### src/rtl/mem_arbiter.sv
// Single-port memory arbiter and pipeline stall controller: shares one memory port
// between instruction fetch and the MEM-stage load/store path, data access first.
module mem_arbiter #(
    parameter int ADDR_W  = 16,
    parameter int DATA_W  = 16,
    parameter int TIMEOUT = 16
) (
    input  logic              clk_i,
    input  logic              rst_i,
    input  logic              if_req_i,
    input  logic [ADDR_W-1:0] if_addr_i,
    output logic [DATA_W-1:0] if_data_o,
    output logic              if_valid_o,
    input  logic              d_read_i,
    input  logic              d_write_i,
    input  logic [ADDR_W-1:0] d_addr_i,
    input  logic [DATA_W-1:0] d_wdata_i,
    output logic [DATA_W-1:0] d_rdata_o,
    output logic              d_valid_o,
    output logic              stall_o,
    output logic              mem_req_o,
    output logic              mem_we_o,
    output logic [ADDR_W-1:0] mem_addr_o,
    output logic [DATA_W-1:0] mem_wdata_o,
    input  logic [DATA_W-1:0] mem_rdata_i,
    input  logic              mem_ack_i,
    output logic              err_o
);

    localparam bit         TO_EN   = (TIMEOUT != 0);
    localparam int         TO_LIM  = TO_EN ? TIMEOUT - 1 : 0;
    // Abort fires at the edge that would move the counter from TIMEOUT-1 to TIMEOUT.
    localparam logic [7:0] TO_LAST = 8'(TO_LIM);

    typedef enum logic [1:0] {
        ST_IDLE  = 2'd0,
        ST_DATA  = 2'd1,
        ST_FETCH = 2'd2
    } state_t;

    state_t            state_r, state_s;
    logic [7:0]        wait_cnt_r, wait_cnt_s;
    logic              if_done_r, if_done_s;
    logic              d_done_r, d_done_s;
    logic              err_r, err_s;
    logic              mem_req_r, mem_req_s;
    logic              mem_we_r, mem_we_s;
    logic [ADDR_W-1:0] mem_addr_r, mem_addr_s;
    logic [DATA_W-1:0] mem_wdata_r, mem_wdata_s;
    logic [DATA_W-1:0] if_data_r, if_data_s;
    logic [DATA_W-1:0] d_rdata_r, d_rdata_s;

    logic d_req_s;
    logic stall_s;
    logic ack_s;
    logic timeout_s;

    assign d_req_s   = d_read_i | d_write_i;
    assign stall_s   = (if_req_i & ~if_done_r) | (d_req_s & ~d_done_r);
    assign ack_s     = mem_ack_i & mem_req_r;
    assign timeout_s = TO_EN && (wait_cnt_r == TO_LAST) && !ack_s;

    // Next-state and next-output computation for the access sequencer.
    always_comb begin
        state_s     = state_r;
        wait_cnt_s  = wait_cnt_r;
        if_done_s   = if_done_r;
        d_done_s    = d_done_r;
        err_s       = err_r;
        mem_req_s   = mem_req_r;
        mem_we_s    = mem_we_r;
        mem_addr_s  = mem_addr_r;
        mem_wdata_s = mem_wdata_r;
        if_data_s   = if_data_r;
        d_rdata_s   = d_rdata_r;
        case (state_r)
            ST_IDLE: begin
                wait_cnt_s = 8'd0;
                if (d_req_s && !d_done_r) begin
                    state_s     = ST_DATA;
                    mem_req_s   = 1'b1;
                    mem_we_s    = d_write_i;
                    mem_addr_s  = d_addr_i;
                    mem_wdata_s = d_wdata_i;
                end else if (if_req_i && !if_done_r) begin
                    state_s     = ST_FETCH;
                    mem_req_s   = 1'b1;
                    mem_we_s    = 1'b0;
                    mem_addr_s  = if_addr_i;
                    mem_wdata_s = {DATA_W{1'b0}};
                end else begin
                    state_s = ST_IDLE;
                end
            end
            ST_DATA: begin
                if (ack_s) begin
                    state_s   = ST_IDLE;
                    mem_req_s = 1'b0;
                    d_rdata_s = mem_we_r ? d_rdata_r : mem_rdata_i;
                    // A request withdrawn mid-access was flushed; its result is dropped.
                    d_done_s  = d_req_s ? 1'b1 : d_done_r;
                end else if (timeout_s) begin
                    state_s   = ST_IDLE;
                    mem_req_s = 1'b0;
                    d_rdata_s = mem_we_r ? d_rdata_r : {DATA_W{1'b0}};
                    d_done_s  = 1'b1;
                    err_s     = 1'b1;
                end else begin
                    wait_cnt_s = wait_cnt_r + 8'd1;
                end
            end
            ST_FETCH: begin
                if (ack_s) begin
                    state_s   = ST_IDLE;
                    mem_req_s = 1'b0;
                    if_data_s = mem_rdata_i;
                    if_done_s = if_req_i ? 1'b1 : if_done_r;
                end else if (timeout_s) begin
                    state_s   = ST_IDLE;
                    mem_req_s = 1'b0;
                    if_data_s = {DATA_W{1'b0}};
                    if_done_s = 1'b1;
                    err_s     = 1'b1;
                end else begin
                    wait_cnt_s = wait_cnt_r + 8'd1;
                end
            end
            default: begin
                state_s   = ST_IDLE;
                mem_req_s = 1'b0;
            end
        endcase
        // The pipeline advances on this edge, so both results have been consumed.
        if_done_s = stall_s ? if_done_s : 1'b0;
        d_done_s  = stall_s ? d_done_s : 1'b0;
    end

    // State and output registers with synchronous active-low reset.
    always_ff @(posedge clk_i) begin
        if (!rst_i) begin
            state_r     <= ST_IDLE;
            wait_cnt_r  <= 8'd0;
            if_done_r   <= 1'b0;
            d_done_r    <= 1'b0;
            err_r       <= 1'b0;
            mem_req_r   <= 1'b0;
            mem_we_r    <= 1'b0;
            mem_addr_r  <= {ADDR_W{1'b0}};
            mem_wdata_r <= {DATA_W{1'b0}};
            if_data_r   <= {DATA_W{1'b0}};
            d_rdata_r   <= {DATA_W{1'b0}};
        end else begin
            state_r     <= state_s;
            wait_cnt_r  <= wait_cnt_s;
            if_done_r   <= if_done_s;
            d_done_r    <= d_done_s;
            err_r       <= err_s;
            mem_req_r   <= mem_req_s;
            mem_we_r    <= mem_we_s;
            mem_addr_r  <= mem_addr_s;
            mem_wdata_r <= mem_wdata_s;
            if_data_r   <= if_data_s;
            d_rdata_r   <= d_rdata_s;
        end
    end

    assign if_data_o   = if_data_r;
    assign if_valid_o  = if_done_r;
    assign d_rdata_o   = d_rdata_r;
    assign d_valid_o   = d_done_r;
    assign stall_o     = stall_s;
    assign mem_req_o   = mem_req_r;
    assign mem_we_o    = mem_we_r;
    assign mem_addr_o  = mem_addr_r;
    assign mem_wdata_o = mem_wdata_r;
    assign err_o       = err_r;

endmodule
### config.mk
export PLATFORM = asap7
export DESIGN_NAME = mem_arbiter
export DESIGN_NICKNAME = d
export VERILOG_FILES = /design/src/rtl/mem_arbiter.sv
export SDC_FILE = /design/constraint.sdc
export NUM_CORES = 1
export LEC_CHECK = 0
export BUFFER_PORTS_ARGS = -buffer_cell BUFx2_ASAP7_75t_R
export CAP_MARGIN = 0
export CORE_ASPECT_RATIO = 0.5
export CORE_MARGIN = 0.75
export CORE_UTILIZATION = 30
export CORNER = BC
export DETAILED_ROUTE_END_ITERATION = 12
export PLACE_DENSITY_LB_ADDON = 0.2
export SLEW_MARGIN = 20
export SYNTH_ARGS = -nofsm -noshare
export SYNTH_HDL_FRONTEND = slang
export SYNTH_SLANG_ARGS = --single-unit
### constraint.sdc
# times in ps, capacitances in fF
create_clock -name clk_i -period 510 [get_ports clk_i]
set_input_delay 76.5 -clock clk_i [delete_from_list [all_inputs] [get_ports clk_i]]
set_output_delay 76.5 -clock clk_i [all_outputs]
set_load 1 [all_outputs]
## After elaboration in Yosys (flattened, before gate mapping)

Index checks and enable logic that the tools add are counted.

| word-level totals | value |
|---|---|
| register bits | 79 |
| bits of input ports | 70 |
| output and inout port bits | 70 |
| word-level logic and storage cells | 81 |

| cells by class | value |
|---|---|
| $add $sub $neg | 1 |
| equality and inequality tests | 11 |
| mux-type cells | 30 |
| bitwise gates (word level) | 8 |
| reduce and logical (&&, ||, !) cells | 20 |

Operators with widths:

| operator | count |
|---|---|
| $mux W16 | 10 |
| $mux W8 | 2 |
| $pmux W8 S2 | 1 |
| $ne A2 B2 Y1 const B | 6 |
| $reduce_and A3 Y1 | 4 |
| $mux W1 | 11 |
| $add A8 B1 Y8 const B | 1 |
| $eq A8 B4 Y1 const B | 1 |
| $mux W2 | 4 |
| $reduce_and A2 Y1 | 4 |
| $reduce_bool A2 Y1 | 3 |
| $pmux W2 S2 | 1 |
| $reduce_and A4 Y1 | 1 |
| $and A1 B1 Y1 | 3 |
| $logic_and A1 B1 Y1 | 3 |
| $logic_not A1 Y1 | 3 |
| $ne A3 B1 Y1 const B | 1 |
| $ne A3 B3 Y1 const B | 1 |
| $not A1 Y1 | 3 |
| $eq A2 B1 Y1 const B | 1 |
| $eq A2 B2 Y1 const B | 1 |
| $logic_not A2 Y1 | 1 |
| $or A1 B1 Y1 | 2 |
| $pmux W1 S2 | 1 |
| $reduce_or A2 Y1 | 1 |

## Logic depth before layout (Yosys ltp)

Gate-level depths: netlist of the first run.

| logic depth | value |
|---|---|
| word-level depth | 6 |
| gate-level depth with buffers | 6 |
| depth with buffers taken out | 4 |

## Least setup slack after synthesis of the first run

OpenSTA, ideal clock, no wires.

| timing path | value |
|---|---|
| kind | input-to-reg |
| from | in d_write_i |
| to | reg mem_addr_r[12] (netlist: mem_addr_o[12]) |
| library setup time | 15.2 ps |
| arrival | 187.4 ps |
| data required time | 494.8 ps |
| setup slack | 307.4 ps |
| cell stages on the path | 6 |
| path buffers | 2 |
| cells stage by stage | OAI21x1 -> BUFx3 -> NAND2x1 -> AND3x2 -> BUFx3 -> OA211x2 |

| between the ends | value |
|---|---|
| word-level cells in the longest chain between the ends | 4 |
| elaborated cells between the ends (all ways) | 5 |
| those cells by class | 1 x mux; 1 x bitwise; 3 x reduce/logical |

Ends and longest elaborated chain:

| item | RTL line | RTL |
|---|---|---|
| start: declaration | 15 | `input logic d_write_i,` |
| $or A1 B1 Y1 (*) | 58 | `assign d_req_s = d_read_i \| d_write_i;` |
| $logic_and A1 B1 Y1 (*) | 79 | `if (d_req_s && !d_done_r) begin` |
| $reduce_bool A2 Y1 (no source line) | n/a |  |
| $reduce_and A2 Y1 (no source line) | n/a |  |
| end signal: assignment | 148 | `mem_addr_r <= {ADDR_W{1'b0}};` |
| end signal: assignment | 160 | `mem_addr_r <= mem_addr_s;` |
| end: declaration | 48 | `logic [ADDR_W-1:0] mem_addr_r, mem_addr_s;` |

Every way passes the cells marked *; elsewhere a longest branch is shown, timed or not.
A chain may end at the register's enable or synchronous reset.

## Worst setup path after layout of the first run

| timing path | value |
|---|---|
| from | reg wait_cnt_r[4] |
| to | reg if_data_r[8] (netlist: if_data_o[8]) |

| between the ends | value |
|---|---|
| word-level cells in the longest chain between the ends | 4 |

Ends and longest elaborated chain:

| item | RTL line | RTL |
|---|---|---|
| start: declaration | 42 | `logic [7:0] wait_cnt_r, wait_cnt_s;` |
| start signal: assignment | 154 | `wait_cnt_r <= wait_cnt_s;` |
| $eq A8 B4 Y1 | 61 | `assign timeout_s = TO_EN && (wait_cnt_r == TO_LAST) && !ack_s;` |
| $logic_and A1 B1 Y1 | 61 |  |
| $reduce_bool A2 Y1 (no source line) | n/a |  |
| $reduce_and A2 Y1 (no source line) | n/a |  |
| end signal: assignment | 150 | `if_data_r <= {DATA_W{1'b0}};` |
| end signal: assignment | 162 | `if_data_r <= if_data_s;` |
| end: declaration | 50 | `logic [DATA_W-1:0] if_data_r, if_data_s;` |

Every way passes these cells.

==> results of run 1 <==
## logic make-up after synthesis
kind of cell / share of synthesized area [%]
and+or+nand+nor: 21.07
DFF: 43.93
buffers and inverters: 10.84
xor gates and xnor gates: 0.3058
AOI/OAI and AO/OA: 23.85
## power by group through the flow
stage | sequential [W] | combinational, W | clock (W)
final | 0.000263 | 0.000130 | 0.000170
after global routing | 0.000264 | 0.000138 | 0.000181
after CTS | 0.000264 | 0.000132 | 0.000175
after detailed placement | 0.000273 | 0.000131 | 0
after global placement | 0.000273 | 0.000131 | 0
after floorplan | 0.000271 | 0.000103 | 0
## flip-flops by register name (all words and copies together), names as in the netlist
signal / flops
mem_we_o: 1
state_r: 2
d_rdata_o: 16
mem_req_o: 1
err_o: 1
mem_wdata_o: 16
if_valid_o: 1
d_valid_o: 1
if_data_o: 16
wait_cnt_r: 8
mem_addr_o: 16
## placed cells by master (no fill, tap or decap), types with 4 or more instances in the layout
cell type	count
OR3x1	25
OA211x2	19
AO32x1	18
AO22x1	16
INVx1	75
AND4x1	4
AND3x1	24
AOI21x1	19
AND2x2	54
DFFHQNx1	79
OAI21x1	8
AO21x1	4
NOR2x1	5
NAND2x1	4
BUFx4	9
OA21x2	19
INVx3	4
BUFx2	139
## routing by layer
layer | share of wire [%] | track usage, % | vias to the layer above
M1 | - | - | 1635
M3 | 43 | 11.80 | 223
M5 | 5.0 | 2.402 | 0
M2 | 44 | 14.84 | 2080
M6 | 0 | 0 | 0
M4 | 7.7 | 2.855 | 96
M7 | 0 | 0 | -
## synthesized netlist by cell type, types with 3 or more instances
master and number:
AND2x2 54, AND3x1 24, AND4x1 4, AO21x1 4, AO22x1 16, AO32x1 18, AOI21x1 19, BUFx2 19
BUFx3 6, BUFx6f 3, DFFHQNx1 79, INVx1 75, NAND2x1 4, NOR2x1 5, OA211x2 19, OA21x2 19
OAI21x1 8, OR2x2 3, OR3x1 25
## layout make-up
type	count	area, µm²
clock buffer	12	1.618
clock inverter	4	0.2916
fill	885	107.4
inverter	76	3.339
multi-input combinational	232	23.72
sequential	79	23.04
tap	68	1.983
timing repair buffer	139	10.13
## through the flow
step / cell area [µm²] / utilization (%)
detailed placement: 62.21 / 36.27
finish: 64.12 / 37.39
CTS: 64.12 / 37.39
floorplan: 52.44 / -
global route: 64.12 / 37.39
global placement: 62.21 / 36.27
## final timing paths
kind | slack [ps] | to | cells past startpoint | start
worst max-delay path | 209 | if_data_o[8] | 4 | wait_cnt_r[4]
worst max register to register | 209 | if_data_o[8] | 4 | wait_cnt_r[4]
worst min register to register | 41 | wait_cnt_r[5] | 1 | wait_cnt_r[5]
worst min-delay path | 41 | wait_cnt_r[5] | 1 | wait_cnt_r[5]
==> flow_metrics.tcl, run 1 <==
set metrics [dict create \
    status "completed" \
    synthArstFlopShare_pct 0 \
    worstSetupStartpointType "register" \
    grt_max_degree 58 \
    max_stage_delay_ps 100 \
    pwr-share-comb_pct 23.1 \
    cts_buffer_depth 2 \
    final.setup.tns_ps 0 \
    die_width_um 20.20 \
    powerDensity_nw_per_um2 8796 \
    drive_above_1_share_pct 47.05 \
    gp_congestion 0.5205 \
    cts_resized 0 \
    seqPwrFrac_pct 46.7 \
    cp_max_fo 25 \
    cp_top_family "compound AO/OA/AOI/OAI gates" \
    initialDrtViolationCount 46 \
    row_count 34 \
    wl_m2_um 513 \
    cts_hold_buf 0 \
    grt_pass1_vias 3923 \
    yosys.area.top_type "DFFHQNx1" \
    syn-mean-instance-area_um2 0.1264 \
    drcViolationCount 0 \
    path_class "register to register" \
    wl_m4_um 89 \
    hold_ws_ps 41.14 \
    area_delta_synth_final_pct 22.27 \
    cts_setup_buffers 0 \
    p_sw_share_pct 28.26 \
    fin_crit_sh_pct 58.95 \
    initial_core_util_pct 30.58 \
    report.final.slew_viol_count 0 \
    overflow 0 \
    cp_num_buf_inv 0 \
    viasPerCell 6.613 \
    place_ws_ps 190.2 \
    cp.required_ps 557 \
    clkSinkCount 79 \
    dieArea_um2 219.1 \
    synth-main-ff-cell "DFFHQNx1" \
    drt-total-wl_um 1156 \
    final_nets 607 \
    ys_ff_latch 79 \
    endpoint_kind "register" \
    worst_slew_pin_slew_ps 217.1 \
    ctsHtreeMaxLevel 3 \
    arrival_ps 347 \
    drt_pass1_iterations 3 \
    m3_length_um 495 \
    crit_top_cell "AO32x1" \
    worstPathCellList "AND4x1, AO32x1, AOI21x1, AO32x1" \
    cts_tree "done" \
    p_leak_nw 40.04 \
    portBuffers 139 \
    power.share.clock_pct 30.2 \
    peakVddDrop_uv 2172 \
    cts_buffers 9 \
    grt_use_total_pct 6.498 \
    diodes 0 \
    setup_viol 0 \
    fp.coreArea_um2 171.5 \
    worst_path_max_delay_cell "AO32x1" \
    dp_cells 594 \
    p_int_w 0.0004046 \
    setup_ws_ps 209.3 \
    fin_skew_ps 4.078 \
    cts.clk_slew.worst_paths_ps 19 \
    synthCells 415 \
    finalHoldViolCount 0 \
    yosysTopAreaCellShare_pct 43.93 \
    total_power_w 0.0005640 \
    grt_pass1_wl_um 1835 \
    io-pin-count 140 \
    yosys.cell_types.count 29 \
    yosysSeqAreaShare_pct 43.93 \
    slew_headroom_pct 32.16 \
    root_buffer "BUFx4" \
    clock_latency_ps 49 \
    vias 4034 \
    synth.cell_area_um2 52.44 \
    die_h_um 10.85 \
    hold_class "register to register" \
    rsz0062_at_grt "false" \
    wl_per_cell_um 1.895 \
    finalNonFillerCells 610 \
    yosysWarnings 1 \
    dp_hpwl_um 798.2 \
    drt.antenna.violating_nets 0 \
    fmax_ghz 3.326 \
    min_period_ps 300.7 \
    synth_area_leaders "DFFHQNx1, AND2x2, INVx1, AOI21x1, OA211x2" \
    p_sw_w 0.0001594 \
    syn-num-nets 485 \
    max_cap_violations 0 \
]
Note: power is estimated with default switching activity, not from simulation.
==> run 2, diff against run 1 <==
ABC_AREA = 1   (was unset)
clock period = 310 ps   (was 510 ps; I/O delays follow)
==> flow_metrics.tcl, run 2 <==
set metrics [dict create \
    cts_hold_buf 0 \
    die_width_um 21.50 \
    synth_area_leaders "DFFHQNx1, AOI21x1, INVx1, AND2x2, OR4x1" \
    layout_common_cells "BUFx2, INVx1, DFFHQNx1" \
    fp.coreArea_um2 194.2 \
    die_h_um 11.50 \
    final_nets 677 \
    r2r_start "mem_req_o" \
    portBuffers 139 \
    grt_use_total_pct 6.833 \
    io-pin-count 140 \
    arrival_ps 271 \
    worst_path_max_delay_cell "NAND2x2" \
    cp_max_fo 20 \
    cts_setup_buffers 0 \
    status "completed" \
    synth.cell_area_um2 60.03 \
    cts_tree "done" \
    yosysTopAreaCellShare_pct 38.38 \
    viasPerCell 6.443 \
    powerDensity_nw_per_um2 12870 \
    dieArea_um2 247.3 \
    path_class "register to register" \
    hold_depth 3 \
    gp_congestion 0.5252 \
    worst_r2r_endpoint "d_rdata_o[5]" \
    clkSinkCount 79 \
    yosysWarnings 1 \
    drive_above_1_share_pct 37.09 \
    max_cap_violations 0 \
    vias 4407 \
    synthArstFlopShare_pct 0 \
    setup_viol 0 \
    synthCells 480 \
    drt-total-wl_um 1349 \
    drcViolationCount 0 \
    worst_slew_pin_slew_ps 95.08 \
    layout_commonest_cell "BUFx2" \
    ys_ff_latch 79 \
    report.final.slew_viol_count 0 \
    worstSetupStartpointType "register" \
    finalHoldViolCount 0 \
    drt_pass1_iterations 3 \
    min_period_ps 234.3 \
    hold_class "input port to register" \
    cts_buffers 9 \
    setup_ws_ps 75.68 \
    slew_headroom_pct 70.29 \
    worstPathCellList "BUFx3, NOR2x2, INVx2, NAND2x2, NAND2x2, OAI21x1, AOI21x1" \
    dp_hpwl_um 1013 \
    peakVddDrop_uv 2753 \
    yosys.cell_types.count 27 \
    place_ws_ps 80.60 \
    fin_skew_ps 4.244 \
    grt_max_degree 27 \
    min_from "d_wdata_i[12]" \
    finalInstanceArea_um2 72.45 \
    wl_per_cell_um 1.972 \
    endpoint_kind "register" \
    area_delta_synth_final_pct 20.69 \
    overflow 0 \
    ctsHtreeMaxLevel 3 \
    row_count 36 \
    syn-mean-instance-area_um2 0.1251 \
    cp.required_ps 346 \
    initial_core_util_pct 30.91 \
    yosysMostFrequentCell "INVx1" \
    syn-num-nets 550 \
    cts.clk_slew.worst_paths_ps 21 \
    rsz0062_at_grt "false" \
    clock_latency_ps 50 \
    cts_resized 0 \
    whs_endpoint "mem_wdata_o[12]" \
    fmax_ghz 4.268 \
    max_stage_delay_ps 44 \
    ys_top_cells_by_count "INVx1, DFFHQNx1, AOI21x1" \
    grt_pass1_wl_um 2166 \
    yosysSeqAreaShare_pct 38.38 \
    final.setup.tns_ps 0 \
    postPlaceCellArea_um2 70.35 \
    cts_buffer_depth 2 \
    p_leak_nw 41.73 \
    diodes 0 \
    root_buffer "BUFx4" \
    yosys.area.top_type "DFFHQNx1" \
    fin_crit_sh_pct 75.59 \
    r2r_cells 7 \
    r2r_setup_slack_ps 76 \
    grt_pass1_vias 4354 \
    drt.antenna.violating_nets 0 \
    synth-main-ff-cell "DFFHQNx1" \
    crit_top_cell "NAND2x2" \
    initialDrtViolationCount 59 \
]
==> run 2: how the worst max path moves through the flow <==
| stage | start | endpoint | depth (start not counted) | slack [ps] |
|---|---|---|---|---|
| floorplan | wait_cnt_r[0] | d_rdata_o[0] | 9 | 122 |
| global placement | d_write_i | mem_addr_o[1] | 7 | 85 |
| detailed placement | mem_ack_i | d_rdata_o[13] | 8 | 81 |
| CTS | mem_req_o | d_rdata_o[13] | 7 | 77 |
| global route | mem_req_o | d_rdata_o[6] | 7 | 61 |
| finish | mem_req_o | d_rdata_o[5] | 7 | 76 |
==> run 2: final cells by class <==
type / count / area [µm²]
clock buffer: 11 / 1.429
sequential: 79 / 23.04
multi-input combinational: 267 / 29.66
inverter: 103 / 4.666
clock inverter: 5 / 0.6707
timing repair buffer: 147 / 10.89
tap: 72 / 2.100
fill: 1007 / 121.8
==> run 2: critical path, delay by kind of cell (launching register included) <==
family,cells,cell delay [ps]
AOI/OAI and AO/OA,2,24
buffers and inverters,2,59
and+or+nand+nor,3,89
DFF,1,39
==> run 2: cell families after synthesis <==
family	after synthesis	synth area share, %
DFF	79	38.38
and+or+nand+nor	126	20.62
AOI/OAI and AO/OA	140	28.52
buffers and inverters	134	12.22
xor gates and xnor gates	1	0.2672
==> run 2: through the flow <==
stage	power [W]	hold slack (ps)	utilization (%)	instances
final	0.0009322	8.894	37.30	684
after global routing	0.0009658	6.237	37.30	684
after CTS	0.0009432	6.841	37.30	684
after detailed placement	0.0006695	39.04	36.22	668
after global placement	0.0006690	38.77	36.22	668
after floorplan	0.0006131	37.38	-	480
==> run 2: where the power goes <==
| part | internal [W] | leakage (nW) | switching [W] |
|---|---|---|---|
| Sequential | 0.000415 | 12.9 | 0.0000107 |
| Combinational | 0.0000914 | 27.3 | 0.000134 |
| Clock | 0.000128 | 1.53 | 0.000153 |
==> run 2: metal layers <==
layer,up-vias,global-route usage (%),wire length [µm]
M4,89,3.760,135
M1,1810,-,-
M5,0,2.007,57
M2,2260,16.15,584
M7,-,0,0
M3,248,11.83,571
M6,0,0,0
